--- config.mk ---
export PLATFORM = ihp-sg13g2
export DESIGN_NAME = mem_req_initiator
export DESIGN_NICKNAME = d
export VERILOG_FILES = /design/src/rtl/mem_req_initiator.sv
export SDC_FILE = /design/constraint.sdc
export NUM_CORES = 1
export LEC_CHECK = 0
export ABC_AREA = 1
export BUFFER_PORTS_ARGS = -buffer_cell sg13g2_buf_2
export CAP_MARGIN = 20
export CELL_PAD_IN_SITES_DETAIL_PLACEMENT = 0
export CELL_PAD_IN_SITES_GLOBAL_PLACEMENT = 1
export CORE_MARGIN = 24
export CORE_UTILIZATION = 40
export CTS_CLUSTER_SIZE = 8
export DETAILED_ROUTE_END_ITERATION = 8
export GPL_TIMING_DRIVEN = 0
export PLACE_DENSITY = 0.91
export SLEW_MARGIN = 20
export SYNTH_ARGS = -nofsm -noshare
export SYNTH_HDL_FRONTEND = slang
export SYNTH_SLANG_ARGS = --single-unit
--- constraint.sdc ---
create_clock -name clk -period 2.46 [get_ports clk]
set_input_delay 0.369 -clock clk [delete_from_list [all_inputs] [get_ports clk]]
set_output_delay 0.369 -clock clk [all_outputs]
set_load 0.05 [all_outputs]
--- src/rtl/mem_req_initiator.sv ---
// Master-side sequencer between the core load/store port and the single-port data memory:
// single-word stores, incrementing load bursts with a fixed memory read latency.
module mem_req_initiator #(
    parameter int unsigned WIDTH   = 32,
    parameter int unsigned DEPTH   = 32,
    parameter int unsigned AW      = $clog2(DEPTH),
    parameter int unsigned RD_LAT  = 1,
    parameter int unsigned MAX_LEN = 8
) (
    input  logic             clk,
    input  logic             reset,
    input  logic             req_valid,
    output logic             req_ready,
    input  logic             req_store,
    input  logic [AW-1:0]    req_addr,
    input  logic [3:0]       req_len,
    input  logic [WIDTH-1:0] req_wdata,
    output logic             rsp_valid,
    input  logic             rsp_ready,
    output logic [WIDTH-1:0] rsp_rdata,
    output logic             rsp_last,
    output logic             mem_write,
    output logic             mem_mode,
    output logic [AW-1:0]    mem_waddr,
    output logic [AW-1:0]    mem_raddr,
    output logic [WIDTH-1:0] mem_wdata,
    input  logic [WIDTH-1:0] mem_rdata,
    output logic             busy
);

    localparam int unsigned BW = 5;
    localparam int unsigned CW = 3;

    typedef enum logic [1:0] {
        IDLE      = 2'd0,
        STORE     = 2'd1,
        LOAD_WAIT = 2'd2,
        RESP      = 2'd3
    } state_t;

    state_t          state;
    logic [BW-1:0]   beats;
    logic [CW-1:0]   lat_cnt;
    logic            req_fire;
    logic [BW-1:0]   load_beats;

    assign req_fire = req_valid && req_ready;

    // Oversized bursts are clamped to MAX_LEN beats.
    assign load_beats = (32'(req_len) >= MAX_LEN) ? BW'(MAX_LEN) : (BW'(req_len) + BW'(1));

    always_ff @(posedge clk or posedge reset) begin
        if (reset) begin
            state     <= IDLE;
            beats     <= '0;
            lat_cnt   <= '0;
            req_ready <= 1'b0;
            rsp_valid <= 1'b0;
            rsp_rdata <= '0;
            rsp_last  <= 1'b0;
            mem_write <= 1'b0;
            mem_mode  <= 1'b0;
            mem_waddr <= '0;
            mem_raddr <= '0;
            mem_wdata <= '0;
            busy      <= 1'b0;
        end else begin
            case (state)
                IDLE: begin
                    if (req_fire) begin
                        req_ready <= 1'b0;
                        busy      <= 1'b1;
                        if (req_store) begin
                            mem_waddr <= req_addr;
                            mem_wdata <= req_wdata;
                            mem_write <= 1'b1;
                            mem_mode  <= 1'b0;
                            state     <= STORE;
                        end else begin
                            mem_raddr <= req_addr;
                            mem_mode  <= 1'b1;
                            beats     <= load_beats;
                            lat_cnt   <= '0;
                            state     <= LOAD_WAIT;
                        end
                    end else begin
                        req_ready <= 1'b1;
                    end
                end

                STORE: begin
                    mem_write <= 1'b0;
                    req_ready <= 1'b1;
                    busy      <= 1'b0;
                    state     <= IDLE;
                end

                // Memory data is sampled on the RD_LAT-th edge after the address was set.
                LOAD_WAIT: begin
                    if (lat_cnt == CW'(RD_LAT - 1)) begin
                        rsp_rdata <= mem_rdata;
                        rsp_valid <= 1'b1;
                        rsp_last  <= (beats == BW'(1));
                        lat_cnt   <= '0;
                        state     <= RESP;
                    end else begin
                        lat_cnt <= lat_cnt + CW'(1);
                    end
                end

                RESP: begin
                    if (rsp_ready) begin
                        rsp_valid <= 1'b0;
                        rsp_last  <= 1'b0;
                        if (rsp_last) begin
                            mem_mode  <= 1'b0;
                            req_ready <= 1'b1;
                            busy      <= 1'b0;
                            state     <= IDLE;
                        end else begin
                            beats     <= beats - BW'(1);
                            mem_raddr <= mem_raddr + AW'(1);
                            lat_cnt   <= '0;
                            state     <= LOAD_WAIT;
                        end
                    end
                end

                default: begin
                    state <= IDLE;
                end
            endcase
        end
    end

endmodule

==> results.py, run 1 <==
metrics = {
    "synth": {
        "yosys.area.top_type": "dfrbpq_1",
        "synth_xor_area_share_pct": 1.035,
        "synth_nets": 392,
        "synth_top_area_share_pct": 62.89,
        "synth_simple_gate_area_share_pct": 10.20,
        "ys.flop_type": "dfrbpq_1",
        "synth.top_cells.by_count": "dfrbpq_1 (90), mux2_1 (67), nand2_1 (44)",
        "yosysUniqueCellTypes": 23,
        "ys_seq_area_share_pct": 62.89,
        "syn_inst": 314,
        "yosysMostFrequentCell": "dfrbpq_1",
        "syn_area_um2": 7011,
        "synth_compound_area_share_pct": 3.829,
        "synth_comb_area_leader": "multiplexers",
        "yosysWarningCount": 1,
        "avgSynthCellArea_um2": 22.33,
        "yosys-mux-area-fraction_pct": 17.34,
        "synthTopCellsByArea": "dfrbpq_1 (63%), mux2_1 (17%), nand2_1 (4.6%)",
        "ys_ff_latch": 90,
    },
    "drt": {
        "dr.pass1.iters": 4,
        "drtAntennaViolNets": 0,
        "routedWlPerCell_um": 31.20,
        "vias": 2904,
        "drt_iter0_markers": 100,
        "wl_um": 16160,
        "viasPerCell": 5.606,
        "drcViolationCount": 0,
    },
    "timing": {
        "setup_viol": 0,
        "slew_headroom_pct": 89.29,
        "slew_violations": 0,
        "period_share_pct": 55.93,
        "rsz0062_at_grt": "no",
        "tightest_slew_ps": 268.6,
        "setup_tns_ps": 0,
        "finalCriticalPeriod_ps": 1376,
        "finalClockSkew_ps": 9.021,
        "max_freq_ghz": 0.7269,
        "drv_fanout": 1,
        "finalHoldViolations": 0,
    },
    "worst_setup_path": {
        "r2r_slack_ps": 1080,
        "worstPathArrival_ps": 1580,
        "cp.required_ps": 2660,
        "r2r_start": "state[1]$_DFFE_PP0P_",
        "crit_path_end_kind": "flop",
        "r2r_cells": 9,
        "crit_path_start_kind": "flop",
        "critical_path_class": "flop to flop",
        "r2r_end": "beats[0]$_DFFE_PP0P_",
        "crit_fanout": 8,
    },
    "grt": {
        "grt_pass1_wl_um": 24160,
        "antenna_found_initial": 0,
        "overflow": 0,
        "grt_max_degree": 17,
        "busiest_layer": "Metal2",
        "grt_pass1_vias": 3142,
        "grtUsagemetal3_pct": 11.54,
        "grt_use_total_pct": 6.713,
        "grtUsagemetal4_pct": 0,
        "use_metal2_pct": 15.74,
    },
    "pwr": {
        "power_density_nw_per_um2": 761.6,
        "fin_total_pwr_mw": 6.881,
        "p_leak_nw": 561.8,
        "ir_drop_v": 0.006973,
    },
    "min_path": {
        "min_path_cells": 2,
        "min_from": "req_wdata[19]",
        "min_path_type": "primary input to flop",
        "hold_end": "mem_wdata[19]$_DFFE_PP0P_",
    },
    "clocking": {
        "cts_hold_buffers": 0,
        "cts_setup_buffers": 0,
        "htree_levels": 4,
        "cts-root-buf": "buf_4",
        "cts_made_buffers": 17,
        "clkLatencyLatePin_ps": 330,
        "cts_tree": "built",
        "clkSinkCount": 90,
        "ctsResizeCount": 0,
        "clockBufferDepth": 2,
        "clkTransAtPathRegs_ps": 40,
    },
    "floorplan": {
        "fp-row-count": 34,
        "initial_utilization_pct": 41.33,
        "dieArea_um2": 32540,
        "die_h_um": 180.4,
        "taps": 0,
        "core-area_um2": 16960,
        "pin_count": 158,
        "die_x_um": 180.4,
    },
    "cells_and_area": {
        "drive_gt1_share_pct": 37.07,
        "diodes": 0,
        "final_nets": 592,
        "nFillCells": 921,
        "area_growth_pct": 28.86,
        "regArea_um2": 4409,
        "multiInputGateArea_um2": 2272,
    },
    "placement": {
        "dp_hpwl_um": 13410,
        "io_buffers": 157,
        "gp_congestion": 0.5963,
    },
    "job": {
        "cap_violations": 0,
    },
    "outcome": {
        "status": "complete, but fails checks",
        "failed_checks": "max-fanout violations",
    },
}
-- kinds of logic after synthesis --
group,Yosys count
simple gates,89
buf+inv,34
compound gates,29
mux,67
xor+xnor,5
flops,90
-- worst max-delay path by stage --
| stage | startpoint | to | slack, ps | cells past startpoint |
|---|---|---|---|---|
| 2_1_floorplan | reset | beats[0]$_DFFE_PP0P_ | 330 | 1 |
| 3_3_place_gp | reset | mem_wdata[19]$_DFFE_PP0P_ | -260 | 2 |
| 3_5_place_dp | req_valid | beats[0]$_DFFE_PP0P_ | 1050 | 9 |
| 4_1_cts | state[1]$_DFFE_PP0P_ | beats[0]$_DFFE_PP0P_ | 1080 | 8 |
| 5_1_grt | state[1]$_DFFE_PP0P_ | beats[0]$_DFFE_PP0P_ | 890 | 9 |
| 6_report | state[1]$_DFFE_PP0P_ | beats[0]$_DFFE_PP0P_ | 1080 | 9 |
-- registers in the layout, summed over array words and instances, names as in the netlist --
name       cells
mem_wdata     32
rsp_valid      1
rsp_last       1
mem_waddr      5
rsp_rdata     32
beats          5
mem_mode       1
lat_cnt        3
busy           1
mem_raddr      5
mem_write      1
req_ready      1
state          2
-- worst max-delay path, cell delays in order, from the launching register on --
cell,delay [ps]
dfrbpq_1,230
nand2_1,80
buf_2,100
buf_1,180
nand2_1,130
nand2_1,120
buf_4,130
buf_1,150
nand2_1,80
o21ai_1,50
-- routing by layer --
metal / wire (um) / vias to the layer above
Metal2: 8376 / 1344
Metal5: 0 / -
Metal4: 103 / 0
Metal3: 7684 / 36
Metal1: - / 1524
-- through the flow --
| step | cells | hold slack (ps) | utilization, % | cell area [um^2] | setup WS [ps] |
|---|---|---|---|---|---|
| after floorplan | 314 | 274.0 | - | 7011 | 328.3 |
| after global placement | 471 | 278.1 | 49.72 | 8435 | -260.8 |
| after detailed placement | 494 | 283.7 | 50.71 | 8602 | 1046 |
| after CTS | 517 | 209.5 | 53.21 | 9027 | 1077 |
| after global routing | 518 | 181.2 | 53.25 | 9034 | 894.5 |
| final | 518 | 225.5 | 53.25 | 9034 | 1084 |
-- power by group --
group          switching (mW)  internal (mW)
clock network           0.365          0.497
logic                    1.77           1.02
registers               0.256           2.97
total                    2.39           4.49
-- final cells by class --
class | count | area share (%)
clock inverter | 6 | 0.3615
buffer | 10 | 2.169
clock buffer | 17 | 4.338
inverter | 24 | 1.486
multi-input combinational | 190 | 25.15
timing repair buffer | 181 | 17.69
sequential | 90 | 48.80
-- cells in the final DEF, fill, tap and decap left out, drive strengths merged --
cell    instances
nand2          46
o21ai          15
dfrbpq         90
nor3            5
xnor2           2
inv            30
mux2           67
buf           208
nor2           20
nand4           1
nand3           6
xor2            3
a21oi          11
a22oi           3
nand2b          8
nor2b           3
(Power assumes the default switching activity.)
==> inputs of run 2 (changes only) <==
- clock period: 2.46 -> 1.4 ns (I/O delays scaled with it)
==> run 2 against run 1 <==
- the flow still finishes with violations (max-fanout violations)
- clock power grew 76%
- count of clock-buffer cells in the layout stayed put
- sequential cell count unchanged
- largest cell class unchanged
- highest routed layer unchanged
==> results.py, run 2 (synthesis gave the netlist of run 1 again) <==
metrics = {
    "min_path": {
        "min_path_type": "primary input to flop",
    },
    "worst_setup_path": {
        "critPathCapture": "mem_wdata[6]$_DFFE_PP0P_",
        "cp-startpoint": "state[1]$_DFFE_PP0P_",
        "r2r_start": "state[1]$_DFFE_PP0P_",
        "cp.required_ps": 1620,
        "r2r_slack_ps": 130,
        "worstPathArrival_ps": 1490,
        "crit_path_end_kind": "flop",
        "critical_path_class": "flop to flop",
        "crit_fanout": 8,
        "r2r_end": "mem_wdata[6]$_DFFE_PP0P_",
        "r2r_cells": 7,
        "crit_path_start_kind": "flop",
    },
    "clocking": {
        "clkTransAtPathRegs_ps": 40,
        "clkSinkCount": 90,
        "cts_made_buffers": 17,
        "cts_tree": "built",
        "clockBufferDepth": 2,
        "htree_levels": 4,
        "cts_hold_buffers": 0,
        "cts-root-buf": "buf_4",
        "clkLatencyLatePin_ps": 340,
    },
    "timing": {
        "finalCriticalPeriod_ps": 1274,
        "slew_violations": 0,
        "tightest_slew_ps": 238.3,
        "max_freq_ghz": 0.7850,
        "setup_viol": 0,
        "rsz0062_at_grt": "no",
        "drv_fanout": 1,
        "slew_headroom_pct": 90.50,
        "period_share_pct": 91.00,
        "finalHoldViolations": 0,
        "finalClockSkew_ps": 5.778,
    },
    "grt": {
        "use_metal2_pct": 15.89,
        "grtUsagemetal3_pct": 10.97,
        "grt_pass1_wl_um": 23620,
        "busiest_layer": "Metal2",
        "grt_pass1_vias": 3159,
        "antenna_found_initial": 0,
        "overflow": 0,
        "grtUsagemetal4_pct": 0,
        "grt_max_degree": 17,
        "grt_use_total_pct": 6.586,
    },
    "pwr": {
        "p_leak_nw": 558.8,
        "fin_total_pwr_mw": 12.15,
        "seqPwrFrac_pct": 46.6,
        "intPower_mw": 7.944,
        "power_density_nw_per_um2": 1336,
        "p_switching_mw": 4.202,
        "swShare_pct": 34.59,
        "pwr-share-comb_pct": 40.8,
        "ir_drop_v": 0.007671,
        "pwr-share-clk_pct": 12.5,
    },
    "cells_and_area": {
        "final_nets": 597,
        "mostFrequentLayoutCells": "buf_2 (161), dfrbpq_1 (90), mux2_1 (67)",
        "top_regs": "mem_wdata x32, rsp_rdata x32",
        "diodes": 0,
        "final_common_cell": "buf_2",
        "drive_gt1_share_pct": 37.67,
        "nFillCells": 916,
        "area_growth_pct": 29.71,
        "final_util_pct": 53.60,
    },
    "job": {
        "cap_violations": 0,
    },
    "drt": {
        "routedWlPerCell_um": 30.64,
        "drt_iter0_markers": 156,
        "vias": 2913,
        "drtAntennaViolNets": 0,
        "drcViolationCount": 0,
        "viasPerCell": 5.570,
        "wl_um": 16020,
        "dr.pass1.iters": 6,
    },
    "floorplan": {
        "die_x_um": 180.4,
        "core-area_um2": 16960,
        "initial_utilization_pct": 41.33,
        "die_h_um": 180.4,
        "pin_count": 158,
        "taps": 0,
        "dieArea_um2": 32540,
        "fp-row-count": 34,
    },
    "placement": {
        "gp_congestion": 0.5727,
        "dp_hpwl_um": 13300,
        "io_buffers": 157,
    },
    "outcome": {
        "failed_checks": "max-fanout violations",
        "status": "complete, but fails checks",
    },
}
[run 2: area by class of cell]
type | instances | area (um^2) | area share (%)
timing repair buffer | 186 | 1657 | 18.22
clock buffer | 17 | 391.9 | 4.310
sequential | 90 | 4409 | 48.48
inverter | 24 | 136.1 | 1.496
clock inverter | 6 | 32.66 | 0.3591
multi-input combinational | 190 | 2272 | 24.98
buffer | 10 | 196.0 | 2.155
[run 2: what timing repair did]
action,CTS,global route
resized for setup,0,3
setup buffers,0,4
endpoints found under the setup margin,0,13
[run 2: worst min-delay path by stage]
| stage | to | cells after the start | start | slack [ps] |
|---|---|---|---|---|
| 2_1_floorplan | lat_cnt[1]$_DFFE_PP0P_ | 2 | lat_cnt[1]$_DFFE_PP0P_ | 270 |
| 3_3_place_gp | mem_waddr[1]$_DFFE_PP0P_ | 2 | mem_waddr[1]$_DFFE_PP0P_ | 280 |
| 3_5_place_dp | mem_waddr[1]$_DFFE_PP0P_ | 2 | mem_waddr[1]$_DFFE_PP0P_ | 280 |
| 4_1_cts | mem_wdata[27]$_DFFE_PP0P_ | 2 | req_wdata[27] | 50 |
| 5_1_grt | rsp_rdata[8]$_DFFE_PP0P_ | 2 | mem_rdata[8] | 30 |
| 6_report | mem_wdata[7]$_DFFE_PP0P_ | 2 | req_wdata[7] | 60 |
[run 2: layer usage]
layer   wire, um  up-vias
Metal4        89        0
Metal5         0        -
Metal2      8537     1355
Metal1         -     1538
Metal3      7396       20
[run 2: power groups by stage]
stage | Combinational, mW | Clock [mW] | Sequential [mW]
after CTS | 4.93 | 1.56 | 5.68
after floorplan | 1.66 | 0 | 7.46
after global routing | 5.26 | 1.66 | 5.77
after global placement | 4.80 | 0 | 5.67
after detailed placement | 4.91 | 0 | 5.71
final | 4.96 | 1.52 | 5.66
[run 2: worst max-delay path, stage by stage (launching register included)]
cell and delay [ps]:
dfrbpq_1 230, nor2_2 130, inv_2 50, nor2b_2 100, nand2_2 160, buf_8 120, buf_1 180, mux2_1 180
[run 2: stage by stage]
step	setup slack (ps)	cell area, um^2	instances	setup TNS, ps	hold WS [ps]
after floorplan	196.8	7013	314	0	274.0
after global placement	-168.0	8437	471	-13860	277.5
after detailed placement	54.87	8618	496	0	282.1
after CTS	28.03	9043	519	0	45.64
after global routing	1.571	9094	523	0	28.11
final	126.1	9094	523	0	62.74
==> inputs of run 3 (changes only) <==
- CORE_ASPECT_RATIO: default -> 1.5
- REMOVE_ABC_BUFFERS: default -> 1
==> run 3 against run 2 <==
- the run still ends with max-fanout violations unresolved
- via count up 0.82%
- routed wire length is 2.3% higher
- combinational power decreased by 4%
- die area is 0.81% higher
- sequential share of layout area is 0.99 points lower
- critical path depth is the same
- global-route usage is 0.25 points higher
- first-iteration DRC count rose by 22%
- power rose by 6.6%
- worst setup slack got worse by 16 ps
==> results.py, run 3 (synthesis gave the netlist of run 1 again) <==
metrics = {
    "pwr": {
        "p_leak_nw": 563.0,
        "ir_drop_v": 0.01155,
        "power_density_nw_per_um2": 1395,
        "fin_total_pwr_mw": 12.95,
    },
    "drt": {
        "vias": 2937,
        "metal3_wirelength_um": 6218,
        "wl_um": 16390,
        "drcViolationCount": 0,
        "dr_wl_metal4_um": 233,
        "routedWlPerCell_um": 31.59,
        "drtAntennaViolNets": 0,
        "viasPerCell": 5.659,
        "dr.pass1.iters": 4,
        "wl_metal2_um": 9942,
        "drt_iter0_markers": 190,
    },
    "timing": {
        "setup_ws_ps": 110.0,
        "tightest_slew_ps": 252.8,
        "drv_fanout": 1,
        "setup_viol": 0,
        "finalCriticalPeriod_ps": 1290,
        "max_freq_ghz": 0.7752,
        "finalHoldViolations": 0,
        "period_share_pct": 92.14,
        "setup_tns_ps": 0,
        "slew_headroom_pct": 89.92,
        "finalClockSkew_ps": 6.235,
        "whs_ps": 107.0,
        "slew_violations": 0,
        "rsz0062_at_grt": "no",
    },
    "cells_and_area": {
        "nFillCells": 922,
        "final_common_cell": "buf_2",
        "area_growth_pct": 32.40,
        "mostFrequentLayoutCells": "buf_2 (161), dfrbpq_1 (90), mux2_1 (67)",
        "final_cells": 519,
        "final_cell_area_um2": 9282,
        "diodes": 0,
        "final_util_pct": 54.14,
        "final_nets": 593,
        "drive_gt1_share_pct": 36.03,
        "top_regs": "mem_wdata x32, rsp_rdata x32",
    },
    "floorplan": {
        "dieArea_um2": 32800,
        "initial_utilization_pct": 40.89,
        "taps": 0,
        "die_h_um": 210.1,
        "core-area_um2": 17150,
        "pin_count": 158,
        "fp-row-count": 42,
        "die_x_um": 156.1,
    },
    "clocking": {
        "cts_made_buffers": 17,
        "cts_tree": "built",
        "htree_levels": 4,
        "cts_setup_buffers": 0,
        "clockBufferDepth": 2,
        "cts_hold_buffers": 0,
        "clkTransAtPathRegs_ps": 30,
        "ctsResizeCount": 1,
        "clkLatencyLatePin_ps": 300,
        "cts-root-buf": "buf_8",
        "clkSinkCount": 90,
    },
    "grt": {
        "busiest_layer": "Metal2",
        "grt_pass1_vias": 3069,
        "grt_use_total_pct": 6.836,
        "grtUsagemetal4_pct": 0,
        "grtUsagemetal3_pct": 9.117,
        "grt_pass1_wl_um": 23820,
        "antenna_found_initial": 0,
        "grt_max_degree": 17,
        "use_metal2_pct": 19.26,
        "overflow": 0,
    },
    "worst_setup_path": {
        "crit_path_start_kind": "flop",
        "crit_path_end_kind": "flop",
        "cp.required_ps": 1580,
        "critical_path_class": "flop to flop",
        "worstPathArrival_ps": 1470,
        "crit_fanout": 8,
    },
    "placement": {
        "dp_hpwl_um": 13680,
        "dp_worst_setup_slack_ps": -26.23,
        "place_area_um2": 8493,
        "gp_congestion": 0.5848,
        "dp.cells": 496,
        "io_buffers": 157,
    },
    "min_path": {
        "min_path_type": "primary input to flop",
    },
    "outcome": {
        "failed_checks": "max-fanout violations",
        "status": "complete, but fails checks",
    },
    "job": {
        "cap_violations": 0,
    },
}
[run 3: layout make-up]
| type | instances | area [um^2] | area share, % |
|---|---|---|---|
| clock inverters | 6 | 32.66 | 0.3518 |
| inverters | 24 | 134.3 | 1.446 |
| repair buffers | 192 | 1686 | 18.16 |
| clock buffers | 17 | 749.3 | 8.073 |
| multi-input cells | 190 | 2272 | 24.47 |
| flip-flops and latches | 90 | 4409 | 47.50 |
[run 3: critical path, cell delays in order (launching register included)]
cell	delay, ps
dfrbpq_1	230
inv_1	90
nor2_2	130
nand2_2	70
buf_1	140
buf_2	180
buf_2	160
mux2_1	160
[run 3: path summary, 6_finish.rpt]
kind / cells past startpoint / slack [ps] / from / to
worst max-delay path: 7 / 110 / state[1]$_DFFE_PP0P_ / rsp_rdata[27]$_DFFE_PP0P_
worst min register to register: 2 / 290 / mem_waddr[2]$_DFFE_PP0P_ / mem_waddr[2]$_DFFE_PP0P_
worst max register to register: 7 / 110 / state[1]$_DFFE_PP0P_ / rsp_rdata[27]$_DFFE_PP0P_
worst min-delay path: 2 / 110 / mem_rdata[2] / rsp_rdata[2]$_DFFE_PP0P_
max in group asynchronous: 5 / 560 / reset / rsp_rdata[6]$_DFFE_PP0P_
min in group asynchronous: 4 / 410 / reset / rsp_rdata[3]$_DFFE_PP0P_
[run 3: power by group]
part | internal (mW) | switching [mW]
Clock | 1.72 | 0.783
Sequential | 5.23 | 0.449
Combinational | 1.68 | 3.09
[run 3: routing by layer]
layer | up-vias | share of wire (%)
Metal2 | 1351 | 61
Metal1 | 1536 | -
Metal3 | 50 | 38
Metal5 | - | 0
Metal4 | 0 | 1.4
